<file path="src/rtl/uart_rx_word.sv">
// uart_rx_word: 8N1 UART receiver that assembles LSB-first bytes into a word with sticky flags
module uart_rx_word #(
    parameter int DATA_WIDTH = 32,
    parameter int UART_Nbit  = 8,
    parameter int baudrate   = 9600,
    parameter int clk_freq   = 50000000
) (
    input  logic                  clk,
    input  logic                  reset,
    input  logic                  SerialDataIn,
    input  logic                  clr_rx_flag,
    output logic [UART_Nbit-1:0]  DataRx,
    output logic                  Byte_valid,
    output logic [DATA_WIDTH-1:0] Word_out,
    output logic                  Rx_flag_out,
    output logic                  Overrun_out,
    output logic                  Frame_err_out
);
    localparam int CPB   = clk_freq / baudrate;
    localparam int LANES = DATA_WIDTH / UART_Nbit;
    localparam int CW    = $clog2(CPB + 1);
    localparam int BW    = $clog2(UART_Nbit + 1);
    localparam int LW    = $clog2(LANES + 1);
    localparam logic [CW-1:0] HALF_M1 = CW'(CPB / 2 - 1);
    localparam logic [CW-1:0] FULL_M1 = CW'(CPB - 1);
    localparam logic [BW-1:0] BLAST   = BW'(UART_Nbit - 1);
    localparam logic [LW-1:0] LLAST   = LW'(LANES - 1);

    typedef enum logic [1:0] {IDLE, START, DATA, STOP} state_t;

    state_t                  state, state_n;
    logic                    rx_meta, rx_s;
    logic [CW-1:0]           cnt, cnt_n;
    logic [BW-1:0]           bidx, bidx_n;
    logic [UART_Nbit-1:0]    shift, shift_n;
    logic                    stop_ok, stop_bad;
    logic [LW-1:0]           byte_cnt;
    logic [DATA_WIDTH-1:0]   word_buf, word_asm;
    logic                    complete, word_take;

    // two-flop synchronizer for the asynchronous line, idles high
    always_ff @(posedge clk) begin
        rx_meta <= reset ? 1'b1 : SerialDataIn;
        rx_s    <= reset ? 1'b1 : rx_meta;
    end

    // FSM state, bit timer, bit index and shift register
    always_ff @(posedge clk) begin
        if (reset) begin
            state <= IDLE;
            cnt   <= '0;
            bidx  <= '0;
            shift <= '0;
        end else begin
            state <= state_n;
            cnt   <= cnt_n;
            bidx  <= bidx_n;
            shift <= shift_n;
        end
    end

    // next-state logic: mid-bit sampling of start, data and stop bits
    always_comb begin
        state_n  = state;
        cnt_n    = cnt + 1'b1;
        bidx_n   = bidx;
        shift_n  = shift;
        stop_ok  = 1'b0;
        stop_bad = 1'b0;
        unique case (state)
            IDLE: begin
                cnt_n   = '0;
                state_n = rx_s ? IDLE : START;
            end
            START: if (cnt == HALF_M1) begin
                cnt_n   = '0;
                bidx_n  = '0;
                state_n = rx_s ? IDLE : DATA;
            end
            DATA: if (cnt == FULL_M1) begin
                cnt_n   = '0;
                shift_n = {rx_s, shift[UART_Nbit-1:1]};
                bidx_n  = (bidx == BLAST) ? bidx : bidx + 1'b1;
                state_n = (bidx == BLAST) ? STOP : DATA;
            end
            STOP: if (cnt == FULL_M1) begin
                cnt_n    = '0;
                stop_ok  = rx_s;
                stop_bad = ~rx_s;
                state_n  = IDLE;
            end
            default: state_n = IDLE;
        endcase
    end

    // merge the received byte into its lane and decide whether a finished word is taken
    always_comb begin
        word_asm = word_buf;
        for (int i = 0; i < LANES; i++)
            if (byte_cnt == LW'(i)) word_asm[i*UART_Nbit +: UART_Nbit] = shift;
        complete  = stop_ok & (byte_cnt == LLAST);
        word_take = complete & (~Rx_flag_out | clr_rx_flag);
    end

    // registered outputs, word assembly and sticky flags (events win over clear)
    always_ff @(posedge clk) begin
        if (reset) begin
            DataRx        <= '0;
            Byte_valid    <= 1'b0;
            Word_out      <= '0;
            Rx_flag_out   <= 1'b0;
            Overrun_out   <= 1'b0;
            Frame_err_out <= 1'b0;
            byte_cnt      <= '0;
            word_buf      <= '0;
        end else begin
            Byte_valid <= stop_ok;
            if (stop_ok) begin
                DataRx   <= shift;
                word_buf <= word_asm;
                byte_cnt <= complete ? '0 : byte_cnt + 1'b1;
            end else if (stop_bad) begin
                byte_cnt <= '0;
            end
            if (word_take) Word_out <= word_asm;
            Rx_flag_out   <= word_take | (Rx_flag_out & ~clr_rx_flag);
            Overrun_out   <= (complete & ~word_take) | (Overrun_out & ~clr_rx_flag);
            Frame_err_out <= stop_bad | (Frame_err_out & ~clr_rx_flag);
        end
    end
endmodule

</file>
<file path="config.mk">
export PLATFORM = asap7
export DESIGN_NAME = uart_rx_word
export DESIGN_NICKNAME = d
export VERILOG_FILES = /design/src/rtl/uart_rx_word.sv
export SDC_FILE = /design/constraint.sdc
export NUM_CORES = 1
export LEC_CHECK = 0
export BUFFER_PORTS_ARGS = -buffer_cell BUFx3_ASAP7_75t_R
export CAP_MARGIN = 20
export CORE_MARGIN = 3
export CORE_UTILIZATION = 40
export CORNER = WC
export CTS_CLUSTER_DIAMETER = 8
export DETAILED_ROUTE_END_ITERATION = 7
export PLACE_DENSITY = 0.64
export SLEW_MARGIN = 15
export SYNTH_ARGS = -nofsm -noshare
export SYNTH_HDL_FRONTEND = slang
export SYNTH_SLANG_ARGS = --single-unit
</file>
<file path="constraint.sdc">
# times in ps, capacitances in fF
create_clock -name clk -period 700 [get_ports clk]
set_input_delay 35 -clock clk [delete_from_list [all_inputs] [get_ports clk]]
set_output_delay 35 -clock clk [all_outputs]
set_load 0.5 [all_outputs]
</file>
<file path="asap7_excerpts/config.mk">
# Some lines of asap7/config.mk
# The design's config.mk overrides what is set with ?=.
export DONT_USE_CELLS          = *x1p*_ASAP7* *xp*_ASAP7*
export DONT_USE_CELLS          += SDF* ICG*
export PLACE_DENSITY ?= 0.60
export MIN_ROUTING_LAYER       ?= M2
export MIN_CLK_ROUTING_LAYER   ?= M4
export MAX_ROUTING_LAYER       ?= M7
</file>
<file path="asap7_excerpts/tech.lef">
# Some lines of asap7/lef/asap7_tech_1x_201209.lef
LAYER M2
  TYPE ROUTING ;
  DIRECTION HORIZONTAL ;
  WIDTH 0.018 ;
  PITCH 0.045 0.036 ;
END M2
LAYER M3
  TYPE ROUTING ;
  DIRECTION VERTICAL ;
  PITCH 0.036 ;
  WIDTH 0.018 ;
END M3
LAYER M4
  TYPE ROUTING ;
  DIRECTION HORIZONTAL ;
  PITCH 0.048 ;
  WIDTH 0.024 ;
END M4
LAYER M5
  TYPE ROUTING ;
  DIRECTION VERTICAL ;
  PITCH 0.048 ;
  WIDTH 0.024 ;
END M5
LAYER M6
  TYPE ROUTING ;
  DIRECTION HORIZONTAL ;
  PITCH 0.064 ;
  WIDTH 0.032 ;
END M6
LAYER M7
  TYPE ROUTING ;
  DIRECTION VERTICAL ;
  PITCH 0.064 ;
  WIDTH 0.032 ;
  TYPE ROUTING ;
  DIRECTION VERTICAL ;
END M7
# Some lines of asap7/lef/asap7sc7p5t_28_R_1x_220121a.lef
SITE asap7sc7p5t
  CLASS CORE ;
  SIZE 0.054 BY 0.270 ;
END asap7sc7p5t
</file>
<file path="asap7_excerpts/setRC.tcl">
# Some lines of asap7/setRC.tcl
# kohm/um and fF/um, for estimates until the routed wires are extracted.
set_layer_rc -layer M2 -resistance 4.62311E-02 -capacitance 1.84542E-01
set_layer_rc -layer M3 -resistance 3.63251E-02 -capacitance 1.53955E-01
set_layer_rc -layer M4 -resistance 2.03083E-02 -capacitance 1.89434E-01
set_layer_rc -layer M5 -resistance 1.93005E-02 -capacitance 1.71593E-01
set_layer_rc -layer M6 -resistance 1.18619E-02 -capacitance 1.76146E-01
set_layer_rc -layer M7 -resistance 1.25311E-02 -capacitance 1.47030E-01
set_wire_rc -signal -resistance 3.23151E-02 -capacitance 1.73323E-01
set_wire_rc -clock -resistance 5.13971E-02 -capacitance 1.44549E-01
</file>
<file path="asap7_excerpts/cells.lib">
/* Excerpt of the cell library that the flow read, with its values unchanged. It holds, for a
   selection of cell families, the type with the most total area after synthesis (run 1). Some cells
   of the worst setup path after layout (run 1) are included. Some of that path's arcs have their
   delay table, with only the index points near the path's slews and loads. Of an arc's conditions,
   only those that set its delay on the path are kept. The other tables are samples, cut to their
   first index points. Units and nominal conditions, the same in each file, are given once.
   Everything else is left out. */
/* asap7/lib/NLDM/asap7sc7p5t_INVBUF_RVT_SS_nldm_220122.lib.gz */
library (asap7sc7p5t_INVBUF_RVT_SS_nldm_211120) {
  delay_model : table_lookup;
  capacitive_load_unit (1,ff);
  leakage_power_unit : "1pW";
  time_unit : "1ps";
  voltage_unit : "1V";
  input_threshold_pct_fall : 50;
  input_threshold_pct_rise : 50;
  nom_temperature : 100;
  nom_voltage : 0.63;
  output_threshold_pct_fall : 50;
  output_threshold_pct_rise : 50;
  slew_lower_threshold_pct_fall : 10;
  slew_lower_threshold_pct_rise : 10;
  slew_upper_threshold_pct_fall : 90;
  slew_upper_threshold_pct_rise : 90;
  operating_conditions (PVT_0P63V_100C) {
    process : 1;
    temperature : 100;
    voltage : 0.63;
  }
  lu_table_template (delay_template_7x7_x1) {
    variable_1 : input_net_transition;
    variable_2 : total_output_net_capacitance;
  }
  cell (BUFx6f_ASAP7_75t_R) {
    area : 0.1458;
    pin (Y) {
      direction : output;
      function : "A";
      timing () {
        related_pin : "A";
        timing_sense : positive_unate;
        timing_type : combinational;
        cell_fall (delay_template_7x7_x1) {
          index_1 ("40, 80, 160");
          index_2 ("5.76, 11.52, 23.04");
          values ( \
            "39.0962, 44.7122, 54.6717", \
            "49.4843, 55.4354, 65.6246", \
            "63.2342, 69.599, 80.1976" \
          );
        }
      }
    }
    pin (A) {
      direction : input;
      capacitance : 1.11924;
      rise_capacitance : 1.11924;
      fall_capacitance : 1.11802;
    }
  }
}
/* asap7/lib/NLDM/asap7sc7p5t_OA_RVT_SS_nldm_211120.lib.gz */
library (asap7sc7p5t_OA_RVT_SS_nldm_211120) {
  lu_table_template (delay_template_7x7_x1) {
    variable_1 : input_net_transition;
    variable_2 : total_output_net_capacitance;
  }
  power_lut_template (power_template_7x7_x1) {
    variable_1 : input_transition_time;
    variable_2 : total_output_net_capacitance;
  }
  cell (OA211x2_ASAP7_75t_R) {
    area : 0.11664;
    leakage_power () {
      value : 2244.72;
    }
    pin (Y) {
      direction : output;
      function : "(A1 * B * C) + (A2 * B * C)";
      timing () {
        related_pin : "B";
        timing_sense : positive_unate;
        timing_type : combinational;
        when : "(A1 * !A2 * C)";
        cell_rise (delay_template_7x7_x1) {
          index_1 ("20, 40, 80");
          index_2 ("1.44, 2.88");
          values ( \
            "42.9015, 49.4173", \
            "48.0849, 54.5806", \
            "56.939, 63.5229" \
          );
        }
      }
      internal_power () {
        related_pin : "C";
        when : "(!A1 * A2 * B)";
        rise_power (power_template_7x7_x1) {
          index_1 ("5, 10");
          index_2 ("1.44, 2.88");
          values ( \
            "0.144204, 0.147983", \
            "0.143526, 0.147316" \
          );
        }
      }
    }
    pin (A1) {
      direction : input;
      capacitance : 0.452518;
      rise_capacitance : 0.450054;
      fall_capacitance : 0.452518;
    }
    pin (A2) {
      direction : input;
      capacitance : 0.481403;
      rise_capacitance : 0.481403;
      fall_capacitance : 0.480953;
    }
    pin (B) {
      direction : input;
      capacitance : 0.364942;
      rise_capacitance : 0.364942;
      fall_capacitance : 0.359935;
    }
    pin (C) {
      direction : input;
      capacitance : 0.375156;
      rise_capacitance : 0.375156;
      fall_capacitance : 0.368269;
    }
  }
}
/* asap7/lib/NLDM/asap7sc7p5t_SEQ_RVT_SS_nldm_220123.lib */
library (asap7sc7p5t_SEQ_RVT_SS_nldm_220123) {
  lu_table_template (delay_template_7x7) {
    variable_1 : input_net_transition;
    variable_2 : total_output_net_capacitance;
  }
  power_lut_template (passive_power_template_7x1) {
    variable_1 : input_transition_time;
  }
  cell (DFFHQNx1_ASAP7_75t_R) {
    area : 0.2916;
    leakage_power () {
      value : 3148.24;
    }
    pin (QN) {
      direction : output;
      function : "IQN";
      timing () {
        related_pin : "CLK";
        timing_sense : non_unate;
        timing_type : rising_edge;
        cell_fall (delay_template_7x7) {
          index_1 ("40, 80");
          index_2 ("5.76, 11.52");
          values ( \
            "121.647, 152.842", \
            "132.27, 163.476" \
          );
        }
      }
    }
    pin (CLK) {
      direction : input;
      capacitance : 0.446638;
      rise_capacitance : 0.446567;
      fall_capacitance : 0.446638;
      internal_power () {
        when : "(!D * !QN)";
        fall_power (passive_power_template_7x1) {
          index_1 ("5, 10, 20");
          values ( \
            "0.451302, 0.449199, 0.445102" \
          );
        }
      }
    }
    pin (D) {
      direction : input;
      capacitance : 0.524726;
      rise_capacitance : 0.524726;
      fall_capacitance : 0.518657;
    }
    ff (IQN,IQNN) {
      clocked_on : "CLK";
      next_state : "!D";
    }
  }
}
/* asap7/lib/NLDM/asap7sc7p5t_SIMPLE_RVT_SS_nldm_211120.lib.gz */
library (asap7sc7p5t_SIMPLE_RVT_SS_nldm_211120) {
  lu_table_template (delay_template_7x7_x1) {
    variable_1 : input_net_transition;
    variable_2 : total_output_net_capacitance;
  }
  cell (NAND2x1_ASAP7_75t_R) {
    area : 0.08748;
    leakage_power () {
      value : 1019.9;
    }
    pin (Y) {
      direction : output;
      function : "(!A) + (!B)";
      timing () {
        related_pin : "B";
        timing_sense : negative_unate;
        timing_type : combinational;
        cell_rise (delay_template_7x7_x1) {
          index_1 ("40, 80");
          index_2 ("0.72, 1.44, 2.88");
          values ( \
            "23.1055, 29.3877, 39.2225", \
            "30.7731, 39.3122, 52.6255" \
          );
        }
      }
    }
    pin (A) {
      direction : input;
      capacitance : 0.924899;
      rise_capacitance : 0.924899;
      fall_capacitance : 0.89242;
    }
    pin (B) {
      direction : input;
      capacitance : 0.924444;
      rise_capacitance : 0.924352;
      fall_capacitance : 0.924444;
    }
  }
  cell (OR3x2_ASAP7_75t_R) {
    area : 0.10206;
    pin (Y) {
      direction : output;
      function : "(A) + (B) + (C)";
      timing () {
        related_pin : "C";
        timing_sense : positive_unate;
        timing_type : combinational;
        cell_fall (delay_template_7x7_x1) {
          index_1 ("20, 40, 80, 160");
          index_2 ("5.76, 11.52, 23.04, 46.08");
          values ( \
            "73.986, 90.7058, 120.346, 176.816", \
            "77.6124, 94.3507, 123.998, 180.49", \
            "84.3856, 101.16, 130.824, 187.266", \
            "94.793, 112.025, 142.179, 198.832" \
          );
        }
      }
    }
    pin (A) {
      direction : input;
      capacitance : 0.54974;
      rise_capacitance : 0.54974;
      fall_capacitance : 0.548778;
    }
    pin (B) {
      direction : input;
      capacitance : 0.50876;
      rise_capacitance : 0.501622;
      fall_capacitance : 0.50876;
    }
    pin (C) {
      direction : input;
      capacitance : 0.538296;
      rise_capacitance : 0.529822;
      fall_capacitance : 0.538296;
    }
  }
  cell (OR5x2_ASAP7_75t_R) {
    area : 0.13122;
    pin (Y) {
      direction : output;
      function : "(A) + (B) + (C) + (D) + (E)";
      timing () {
        related_pin : "E";
        timing_sense : positive_unate;
        timing_type : combinational;
        cell_fall (delay_template_7x7_x1) {
          index_1 ("20, 40");
          index_2 ("1.44, 2.88");
          values ( \
            "89.7898, 97.9336", \
            "92.9012, 101.055" \
          );
        }
      }
    }
    pin (A) {
      direction : input;
      capacitance : 0.482378;
      rise_capacitance : 0.482378;
      fall_capacitance : 0.475361;
    }
    pin (B) {
      direction : input;
      capacitance : 0.432073;
      rise_capacitance : 0.428502;
      fall_capacitance : 0.432073;
    }
    pin (C) {
      direction : input;
      capacitance : 0.430421;
      rise_capacitance : 0.424835;
      fall_capacitance : 0.430421;
    }
    pin (D) {
      direction : input;
      capacitance : 0.432765;
      rise_capacitance : 0.425255;
      fall_capacitance : 0.432765;
    }
    pin (E) {
      direction : input;
      capacitance : 0.470521;
      rise_capacitance : 0.460639;
      fall_capacitance : 0.470521;
    }
  }
}
</file>
### The excerpt's cells in the synthesized netlist (run 1)

Instances and area:

| cell type | count | area (µm²) |
|---|---|---|
| DFFHQNx1 | 100 | 29.160 |
| OA211x2 | 43 | 5.016 |
| NAND2x1 | 57 | 4.986 |
| BUFx6f | 31 | 4.520 |
| OR5x2 | 3 | 0.394 |
| OR3x2 | 3 | 0.306 |
| other types (25) | 367 | 31.726 |
| all cells | 604 | 76.108 |

### Slew, load and delay along the final worst setup path (run 1)

Extracted parasitics: loads include the wires, and delays are computed at the effective capacitance, not at the whole load.

| launch | value |
|---|---|
| path type | reg-to-reg |
| launch clock arrival | 96.5 ps |

Arc by arc:

| cell type | pins | edges | wire delay to the input (ps) | input slew (ps) | load (fF) | arc delay (ps) | arrival at the output (ps) |
|---|---|---|---|---|---|---|---|
| DFFHQNx1 | CLK to QN | rise to fall | 0.0 | 42.2 | 6.39 | 125.5 | 221.9 |
| OR3x2 | A to Y | fall to fall | 0.3 | 89.7 | 3.27 | 80.2 | 302.5 |
| OR5x2 | E to Y | fall to fall | 0.3 | 34.3 | 2.87 | 100.0 | 402.7 |
| OR3x2 | C to Y | fall to fall | 0.3 | 40.9 | 21.10 | 113.9 | 516.9 |
| BUFx6f | A to Y | fall to fall | 9.3 | 134.7 | 21.26 | 71.4 | 597.7 |
| NAND2x1 | B to Y | fall to rise | 5.6 | 53.9 | 0.64 | 25.0 | 628.2 |
| OA211x2 | B to Y | rise to rise | 0.1 | 26.6 | 0.82 | 41.8 | 670.1 |

| end of the path | value |
|---|---|
| arrival | 670.2 ps |
| data required time | 775.3 ps |
| setup slack | 105.1 ps |

==> flow_summary.json, run 1 <==
{
  "crit_arrival_ps": 670,
  "grtUsageTotal_pct": 4.36,
  "final_common_cell": "DFFHQNx1",
  "synth_warnings": 1,
  "grt_setup_unrepaired": "no",
  "r2r-end": "word_buf[16]",
  "drc": 0,
  "mappedNetlistNets": 608,
  "vias": 4693,
  "grt_pass1_wl_um": 2230,
  "core_area_um2": 185,
  "io_buffers": 47,
  "status": "finished, final reports clean",
  "drtAntennaViolNets": 0,
  "nets": 594,
  "fillerInstances": 923,
  "final_hold_viol_count": 0,
  "clock_sinks": 100,
  "r2r_cells": 6,
  "critPathMaxFanout": 26,
  "syn_area_per_cell_um2": 0.126,
  "die-area_um2": 392,
  "first_iter_violations": 95,
  "pwr-share-seq_pct": 64.1,
  "setup_viol": 0,
  "fp.dieW_um": 19.8,
  "dr.pass1.iters": 3,
  "routabilityCongestion": 0.525,
  "cap_violations": 0,
  "clkLatencyLatePin_ps": 97,
  "slew_headroom_pct": 33.4,
  "drt_wl_total_um": 1420,
  "drive_above_1_share_pct": 39.3,
  "area_delta_synth_final_pct": 1.19,
  "fin_worst_skew_ps": 6.58,
  "hold_path_end": "Overrun_out",
  "worstHoldPathCells": 4,
  "cts_buffers": 9,
  "clk_pin_slew_ps": 42,
  "worst_pin_slew_ps": 213,
  "synth_cell_type_count": 31,
  "cts_tree": "built",
  "switching_power_uw": 44.8,
  "max_freq_ghz": 1.68,
  "fin_crit_sh_pct": 85.0,
  "total_power_uw": 207,
  "p_int_uw": 161,
  "clockBufferDepth": 2,
  "die-height_um": 19.8,
  "hp-start": "clr_rx_flag",
  "antenna_cells": 0,
  "final_cell_mix": "DFFHQNx1 (100), INVx1 (74), NAND2x1 (57)",
  "ctsHoldBuffers": 8,
  "core.rowCount": 50,
  "start_kind": "register",
  "first_global_vias": 4358,
  "hpwlAfterDp_um": 1010,
  "root_buffer": "BUFx4",
  "io_pins": 48,
  "ys_ff_latch": 100,
  "finalSetupTns_ps": 0,
  "stdcell_area_um2": 77.0,
  "ys_seq_area_share_pct": 38.3,
  "leakagePower_uw": 1.18,
  "fin_cells": 695,
  "required_ps": 775,
  "fin_crit_ps": 595,
  "yosys-top-cells-area": "DFFHQNx1 (38%), OA211x2 (6.6%), NAND2x1 (6.6%), AND2x2 (6.4%), BUFx6f (5.9%)",
  "p_per_area_nw_per_um2": 2690,
  "switching_share_pct": 21.6,
  "synthCells": 604,
  "netlist_area_um2": 76.1,
  "wire_per_inst_um": 2.04,
  "place_area_um2": 74.4,
  "htree_levels": 3,
  "min_path_type": "input pin to register",
  "grt_overflow": 0,
  "ir_drop_mv": 0.774,
  "ctsResizeCount": 0,
  "vias_per_cell": 6.75,
  "initial_core_util_pct": 41.1,
  "r2r_slack_ps": 105,
  "yosys.area.top_type": "DFFHQNx1",
  "netlist.area_leader.share_pct": 38.3,
  "postCtsSetupBuffers": 0,
  "slew_viol_final": 0,
  "combPwrFrac_pct": 2.9,
  "clock_power_share_pct": 33.0,
  "dp.cells": 668,
  "r2r-start": "cnt[0]",
  "end_kind": "register",
  "crit_type": "register to register",
  "grt_max_degree": 53
}
Yosys cell counts (all sizes together):
library cell	number
DFFHQN	100
BUF	87
INV	75
NAND2	57
AND2	56
OA211	43
OA21	36
AOI21	25
AND4	23
NOR2	14
OR3	14
AND3	12
OR4	12
AO21	10
OR2	9
AND5	7
OR5	7
NOR3	4
OAI21	4
XNOR2	3
AO22	1
AOI211	1
AOI221	1
OA31	1
OAI22	1
XOR2	1
metal layers:
layer  share of wire, %  track usage [%]  wire length (um)
M7                    0                0                 0
M6                    0                0                 0
M5                  2.5             1.22                36
M4                  6.0             1.40                85
M3                   51             8.99               720
M2                   41             9.47               577
logic make-up after synthesis:
| logic type | count (synthesis) | synth area share, % |
|---|---|---|
| xor gates and xnor gates | 4 | 0.843 |
| DFF | 100 | 38.3 |
| buffers and inverters | 162 | 16.3 |
| AOI/OAI and AO/OA | 123 | 18.2 |
| and+or+nand+nor | 215 | 26.4 |
state kept, by name, summed over array words and instances (netlist names):
name           count
Word_out          32
word_buf          24
cnt               13
DataRx             8
shift              8
bidx               4
byte_cnt           3
state              2
Byte_valid         1
Frame_err_out      1
Overrun_out        1
Rx_flag_out        1
rx_meta            1
rx_s               1
critical path: stages (launching register included):
cell      delay [ps]
DFFHQNx1         125
OR3x2             80
OR5x2            100
OR3x2            114
BUFx6f            71
NAND2x1           25
OA211x2           42
worst max path at each step:
stage | startpoint | end | slack (ps) | cells after the start
finish | cnt[0] | word_buf[16] | 105 | 6
global route | cnt[0] | word_buf[16] | 86 | 6
CTS | cnt[0] | word_buf[16] | 112 | 6
detailed placement | cnt[0] | word_buf[16] | 118 | 6
global placement | cnt[0] | word_buf[19] | 132 | 6
floorplan | cnt[1] | word_buf[23] | 199 | 8
layout make-up:
| cell class | count | area (um^2) | share of cell area [%] |
|---|---|---|---|
| tap | 100 | 2.92 | 3.79 |
| clock inverter | 1 | 0.0729 | 0.0947 |
| sequential | 100 | 29.2 | 37.9 |
| timing repair buffer | 62 | 5.55 | 7.21 |
| multi-input combinational | 342 | 34.6 | 44.9 |
| clock buffer | 15 | 1.44 | 1.87 |
| inverter | 75 | 3.30 | 4.28 |
power by group through the flow:
stage	clock [uW]	sequential, uW	combinational (uW)
after detailed placement	0	139	4.72
after global placement	0	139	4.71
final	68.4	133	5.91
after CTS	69.7	133	5.31
after global routing	74.0	133	6.18
after floorplan	0	139	4.67
per-stage QoR:
| step | setup slack (ps) | hold WS, ps | util (%) |
|---|---|---|---|
| 5_1_grt | 86.3 | 15.1 | 41.6 |
| 3_3_place_gp | 132 | 68.5 | 40.2 |
| 2_1_floorplan | 199 | 51.4 | - |
| 3_5_place_dp | 118 | 69.0 | 40.2 |
| 6_report | 105 | 22.9 | 41.6 |
| 4_1_cts | 112 | 0.909 | 41.3 |
Note: power is estimated with default switching activity, not from simulation.
==> run 2: changes to the inputs <==
- PLACE_DENSITY: 0.64 -> 0.66
- clock period: 700 -> 530 ps (I/O delays scaled with it)
==> run 2 against run 1 <==
Compared with the run above: combinational power increased by 20%; total power rose by 35%; clock power up 41%.
==> flow_summary.json, run 2 (synthesis gave the netlist of run 1 again) <==
{
  "worstHoldPathCells": 4,
  "largest_register_ffs": 32,
  "die-height_um": 19.8,
  "vias_per_cell": 6.78,
  "dp_slack_ps": 53.9,
  "r2r-end": "word_buf[4]",
  "io_pins": 48,
  "reg.largest.list": "Word_out: 32 flops, word_buf: 24 flops, cnt: 13 flops",
  "cts_tree": "built",
  "first_iter_violations": 142,
  "grt_overflow": 0,
  "path_buf_inv": 1,
  "ir_drop_mv": 1.05,
  "cp_common_cell": "OR3x2",
  "grtUsageTotal_pct": 4.26,
  "cts_buffers": 9,
  "seq_area_um2": 29.2,
  "drive_above_1_share_pct": 40.0,
  "crit_type": "register to register",
  "final_hold_viol_count": 0,
  "fillerInstances": 920,
  "hpwlAfterDp_um": 1020,
  "fp.dieW_um": 19.8,
  "multi_input_area_um2": 34.6,
  "status": "finished, final reports clean",
  "drtAntennaViolNets": 0,
  "core_area_um2": 185,
  "r2r_slack_ps": 39,
  "finalSetupTns_ps": 0,
  "slew_headroom_pct": 27.4,
  "cap_violations": 0,
  "core.rowCount": 50,
  "m2_length_um": 555,
  "clkLatencyLatePin_ps": 96,
  "hp-start": "clr_rx_flag",
  "routabilityCongestion": 0.539,
  "top_register": "Word_out",
  "r2r-start": "cnt[2]",
  "crit_arrival_ps": 564,
  "fin_util_pct": 41.8,
  "slowest_stage": "OR5x2",
  "path_depth": 6,
  "htree_levels": 3,
  "nets": 601,
  "final_common_cell": "DFFHQNx1",
  "fin_worst_skew_ps": 7.42,
  "leakagePower_uw": 1.19,
  "p_per_area_nw_per_um2": 3600,
  "required_ps": 603,
  "antenna_cells": 0,
  "fin_crit_sh_pct": 92.6,
  "worst_pin_slew_ps": 232,
  "ctsResizeCount": 0,
  "area_delta_synth_final_pct": 1.76,
  "r2r_cells": 6,
  "slew_viol_final": 0,
  "setup_viol": 0,
  "total_power_uw": 279,
  "grt_setup_unrepaired": "no",
  "die-area_um2": 392,
  "initial_core_util_pct": 41.1,
  "fin_ws_ps": 39.1,
  "clockBufferDepth": 2,
  "clock_sinks": 100,
  "final_cell_mix": "DFFHQNx1 (100), INVx1 (74), NAND2x1 (57)",
  "io_buffers": 47,
  "postCtsSetupBuffers": 0,
  "m4_wirelength_um": 82,
  "wire_per_inst_um": 1.98,
  "dr.pass1.iters": 3,
  "crit_family": "simple AND/OR/NAND/NOR gates",
  "drt_wl_total_um": 1390,
  "hold_path_end": "Overrun_out",
  "grt_max_degree": 72,
  "clk_pin_slew_ps": 43,
  "vias": 4757,
  "first_global_vias": 4415,
  "min_path_type": "input pin to register",
  "end_kind": "register",
  "critPathMaxFanout": 50,
  "cp_cell_sequence": "OR3x2 > OR5x2 > OR3x2 > BUFx6f > NAND2x1 > OA211x2",
  "max_stage_delay_ps": 102,
  "max_freq_ghz": 2.04,
  "ctsHoldBuffers": 8,
  "start_kind": "register",
  "highest_layer": "M5",
  "fin_crit_ps": 491,
  "wl_m3_um": 711,
  "drc": 0,
  "root_buffer": "BUFx4",
  "grt_pass1_wl_um": 2180
}
## run 2: area by class of cell
cell class                      instances  area share, %
Multi-Input combinational cell        342           44.6
Sequential cell                       100           37.7
Timing Repair Buffer                   69           7.51
Inverter                               75           4.25
Tap cell                              100           3.77
Clock buffer                           16           2.18
## run 2: worst reg2reg max path, stage delays in order, from the launching register on
cell      delay [ps]
DFFHQNx1          89
OR3x2             71
OR5x2            102
OR3x2             60
BUFx6f            53
NAND2x1           48
OA211x2           43
## run 2: where the power goes
group          internal (uW)  total (uW)  switching (uW)
combinational           2.09        7.10            4.10
sequential               175         175           0.277
clock                   42.4        96.6            54.1
total                    219         279            58.5
## run 2: per-layer routing
layer  track usage, %  vias to the layer above
M1                  -                     1953
M2               9.07                     2565
M6                  0                        0
M7                  0                        -
M3               8.90                      186
M5               1.37                        0
M4               1.24                       53
## run 2: how the worst max path moves through the flow
stage	start	slack [ps]	endpoint
floorplan	cnt[1]	29	word_buf[23]
finish	cnt[2]	39	word_buf[4]
detailed placement	cnt[9]	54	Word_out[6]
global placement	cnt[1]	61	cnt[11]
global route	cnt[9]	26	Word_out[16]
CTS	cnt[9]	48	Word_out[6]
## run 2: through the flow
| stage | hold WS [ps] | cells | area [um^2] |
|---|---|---|---|
| 2_1_floorplan | 42.9 | 604 | 76.1 |
| 3_3_place_gp | 66.8 | 678 | 75.2 |
| 3_5_place_dp | 66.7 | 678 | 75.2 |
| 4_1_cts | 11.3 | 702 | 77.4 |
| 5_1_grt | 9.77 | 702 | 77.4 |
| 6_report | 15.8 | 702 | 77.4 |
==> run 3: changes to the inputs <==
- CORE_ASPECT_RATIO: default -> 0.6
- RECOVER_POWER: default -> 100
==> run 3 against run 2 <==
Compared with the run above: core utilization grew 0.38 points; via count grew 2.1%; worst hold slack lost 3.0 ps; non-clock buffer count shrank 2; total power grew 7.0%; routed wire length grew 7.7%; worst setup slack lost 18 ps; global-route usage grew 0.22 points; flip-flop and latch count is the same; clock power grew 20%; largest cell class unchanged.
==> flow_summary.json, run 3 (synthesis gave the netlist of run 1 again) <==
{
  "status": "finished, final reports clean",
  "clk_pin_slew_ps": 47,
  "io_buffers": 47,
  "fin_crit_ps": 509,
  "core_area_um2": 182,
  "clkLatencyLatePin_ps": 100,
  "max_freq_ghz": 1.97,
  "routabilityCongestion": 0.540,
  "wire_per_inst_um": 2.22,
  "die-area_um2": 397,
  "slew_viol_final": 0,
  "p_per_area_nw_per_um2": 3880,
  "fin_worst_skew_ps": 8.17,
  "leakagePower_uw": 1.15,
  "critPathMaxFanout": 50,
  "cp_cell_sequence": "OR3x2 > OR5x2 > OR3x2 > BUFx6f > NAND2x1 > OA211x2",
  "worst_pin_slew_ps": 187,
  "drc": 0,
  "drt_wl_total_um": 1500,
  "dr.pass1.iters": 4,
  "fin_cells": 676,
  "cap_violations": 0,
  "fillerInstances": 934,
  "grt_overflow": 0,
  "start_kind": "register",
  "final_cell_mix": "DFFHQNx1 (100), INVx1 (75), BUFx2 (63)",
  "grt_setup_unrepaired": "no",
  "grt_pass1_wl_um": 2330,
  "root_buffer": "BUFx4",
  "cp_common_cell": "OR3x2",
  "finalSetupTns_ps": 0,
  "min_path_type": "input pin to register",
  "core.rowCount": 38,
  "crit_arrival_ps": 587,
  "dp.cells": 652,
  "first_global_vias": 4354,
  "die-height_um": 16.7,
  "area_delta_synth_final_pct": 1.09,
  "slew_headroom_pct": 41.6,
  "slowest_stage": "DFFHQNx1",
  "nets": 599,
  "reg.largest.list": "Word_out: 32 flops, word_buf: 24 flops, cnt: 13 flops",
  "max_stage_delay_ps": 113,
  "clockBufferDepth": 2,
  "first_iter_violations": 176,
  "drive_above_1_share_pct": 39.5,
  "cts_buffers": 9,
  "vias_per_cell": 7.18,
  "hpwlAfterDp_um": 1110,
  "vias": 4856,
  "fp.dieW_um": 23.8,
  "cts_tree": "built",
  "largest_register_ffs": 32,
  "postCtsSetupBuffers": 0,
  "ir_drop_mv": 1.43,
  "end_kind": "register",
  "top_register": "Word_out",
  "clock_sinks": 100,
  "htree_levels": 3,
  "grtUsageTotal_pct": 4.48,
  "grt_max_degree": 51,
  "initial_core_util_pct": 41.8,
  "antenna_cells": 0,
  "setup_viol": 0,
  "required_ps": 608,
  "final_common_cell": "DFFHQNx1",
  "total_power_uw": 299,
  "final_hold_viol_count": 0,
  "drtAntennaViolNets": 0,
  "fin_crit_sh_pct": 96.0,
  "io_pins": 48,
  "crit_type": "register to register"
}
[run 3: changes by cell type in the layout (fill, tap and decap cells not counted), sizes merged]
cell | previous run | this run
BUF | 85 | 78
CKINVDC | 0 | 3
INV | 75 | 77
[run 3: cell type report]
class,instances,area (um^2),area share (%)
clock buffers,11,1.56,2.03
clock inverters,5,1.17,1.52
inverters,75,3.28,4.26
multi-input cells,342,34.6,44.9
flip-flops and latches,100,29.2,37.9
well taps,76,2.22,2.88
repair buffers,67,5.00,6.50
[run 3: repair_timing]
action,in CTS,in global routing
endpoints found under the hold margin,14,0
gates resized for setup,0,0
hold buffers,8,0
[run 3: through the flow]
stage | hold slack [ps] | setup WS (ps) | instance area, um^2 | utilization [%]
after floorplan | 42.9 | 28.5 | 76.1 | -
after global placement | 68.5 | 39.9 | 74.3 | 40.8
after detailed placement | 68.8 | 31.5 | 74.3 | 40.8
after CTS | 9.75 | 24.4 | 77.6 | 42.6
after global routing | 7.19 | 7.08 | 76.9 | 42.2
final | 12.8 | 21.5 | 76.9 | 42.2
[run 3: power breakdown]
part	switching, uW	internal (uW)
clock network	65.6	50.7
registers	0.432	175
logic	4.03	2.08
[run 3: worst max-delay path: cells and delay by family, from the launching register on]
family / cells / cell delay (ps)
and+or+nand+nor: 4 / 264
DFF: 1 / 113
buffers and inverters: 1 / 55
AOI/OAI and AO/OA: 1 / 43
[run 3: path summary, 6_finish.rpt]
path / startpoint / slack, ps / depth (start not counted) / end
worst min-delay path: clr_rx_flag / 13 / 4 / Overrun_out
worst max-delay path: cnt[2] / 21 / 6 / word_buf[0]
worst max register to register: cnt[2] / 21 / 6 / word_buf[0]
worst min register to register: rx_meta / 69 / 1 / rx_s
[run 3: metal layers]
metal	GRT usage (%)	routed length, um	up-vias
M3	7.08	588	260
M4	2.48	174	30
M7	0	0	-
M2	11.8	715	2617
M5	0.660	20	0
M6	0	0	0
M1	-	-	1949
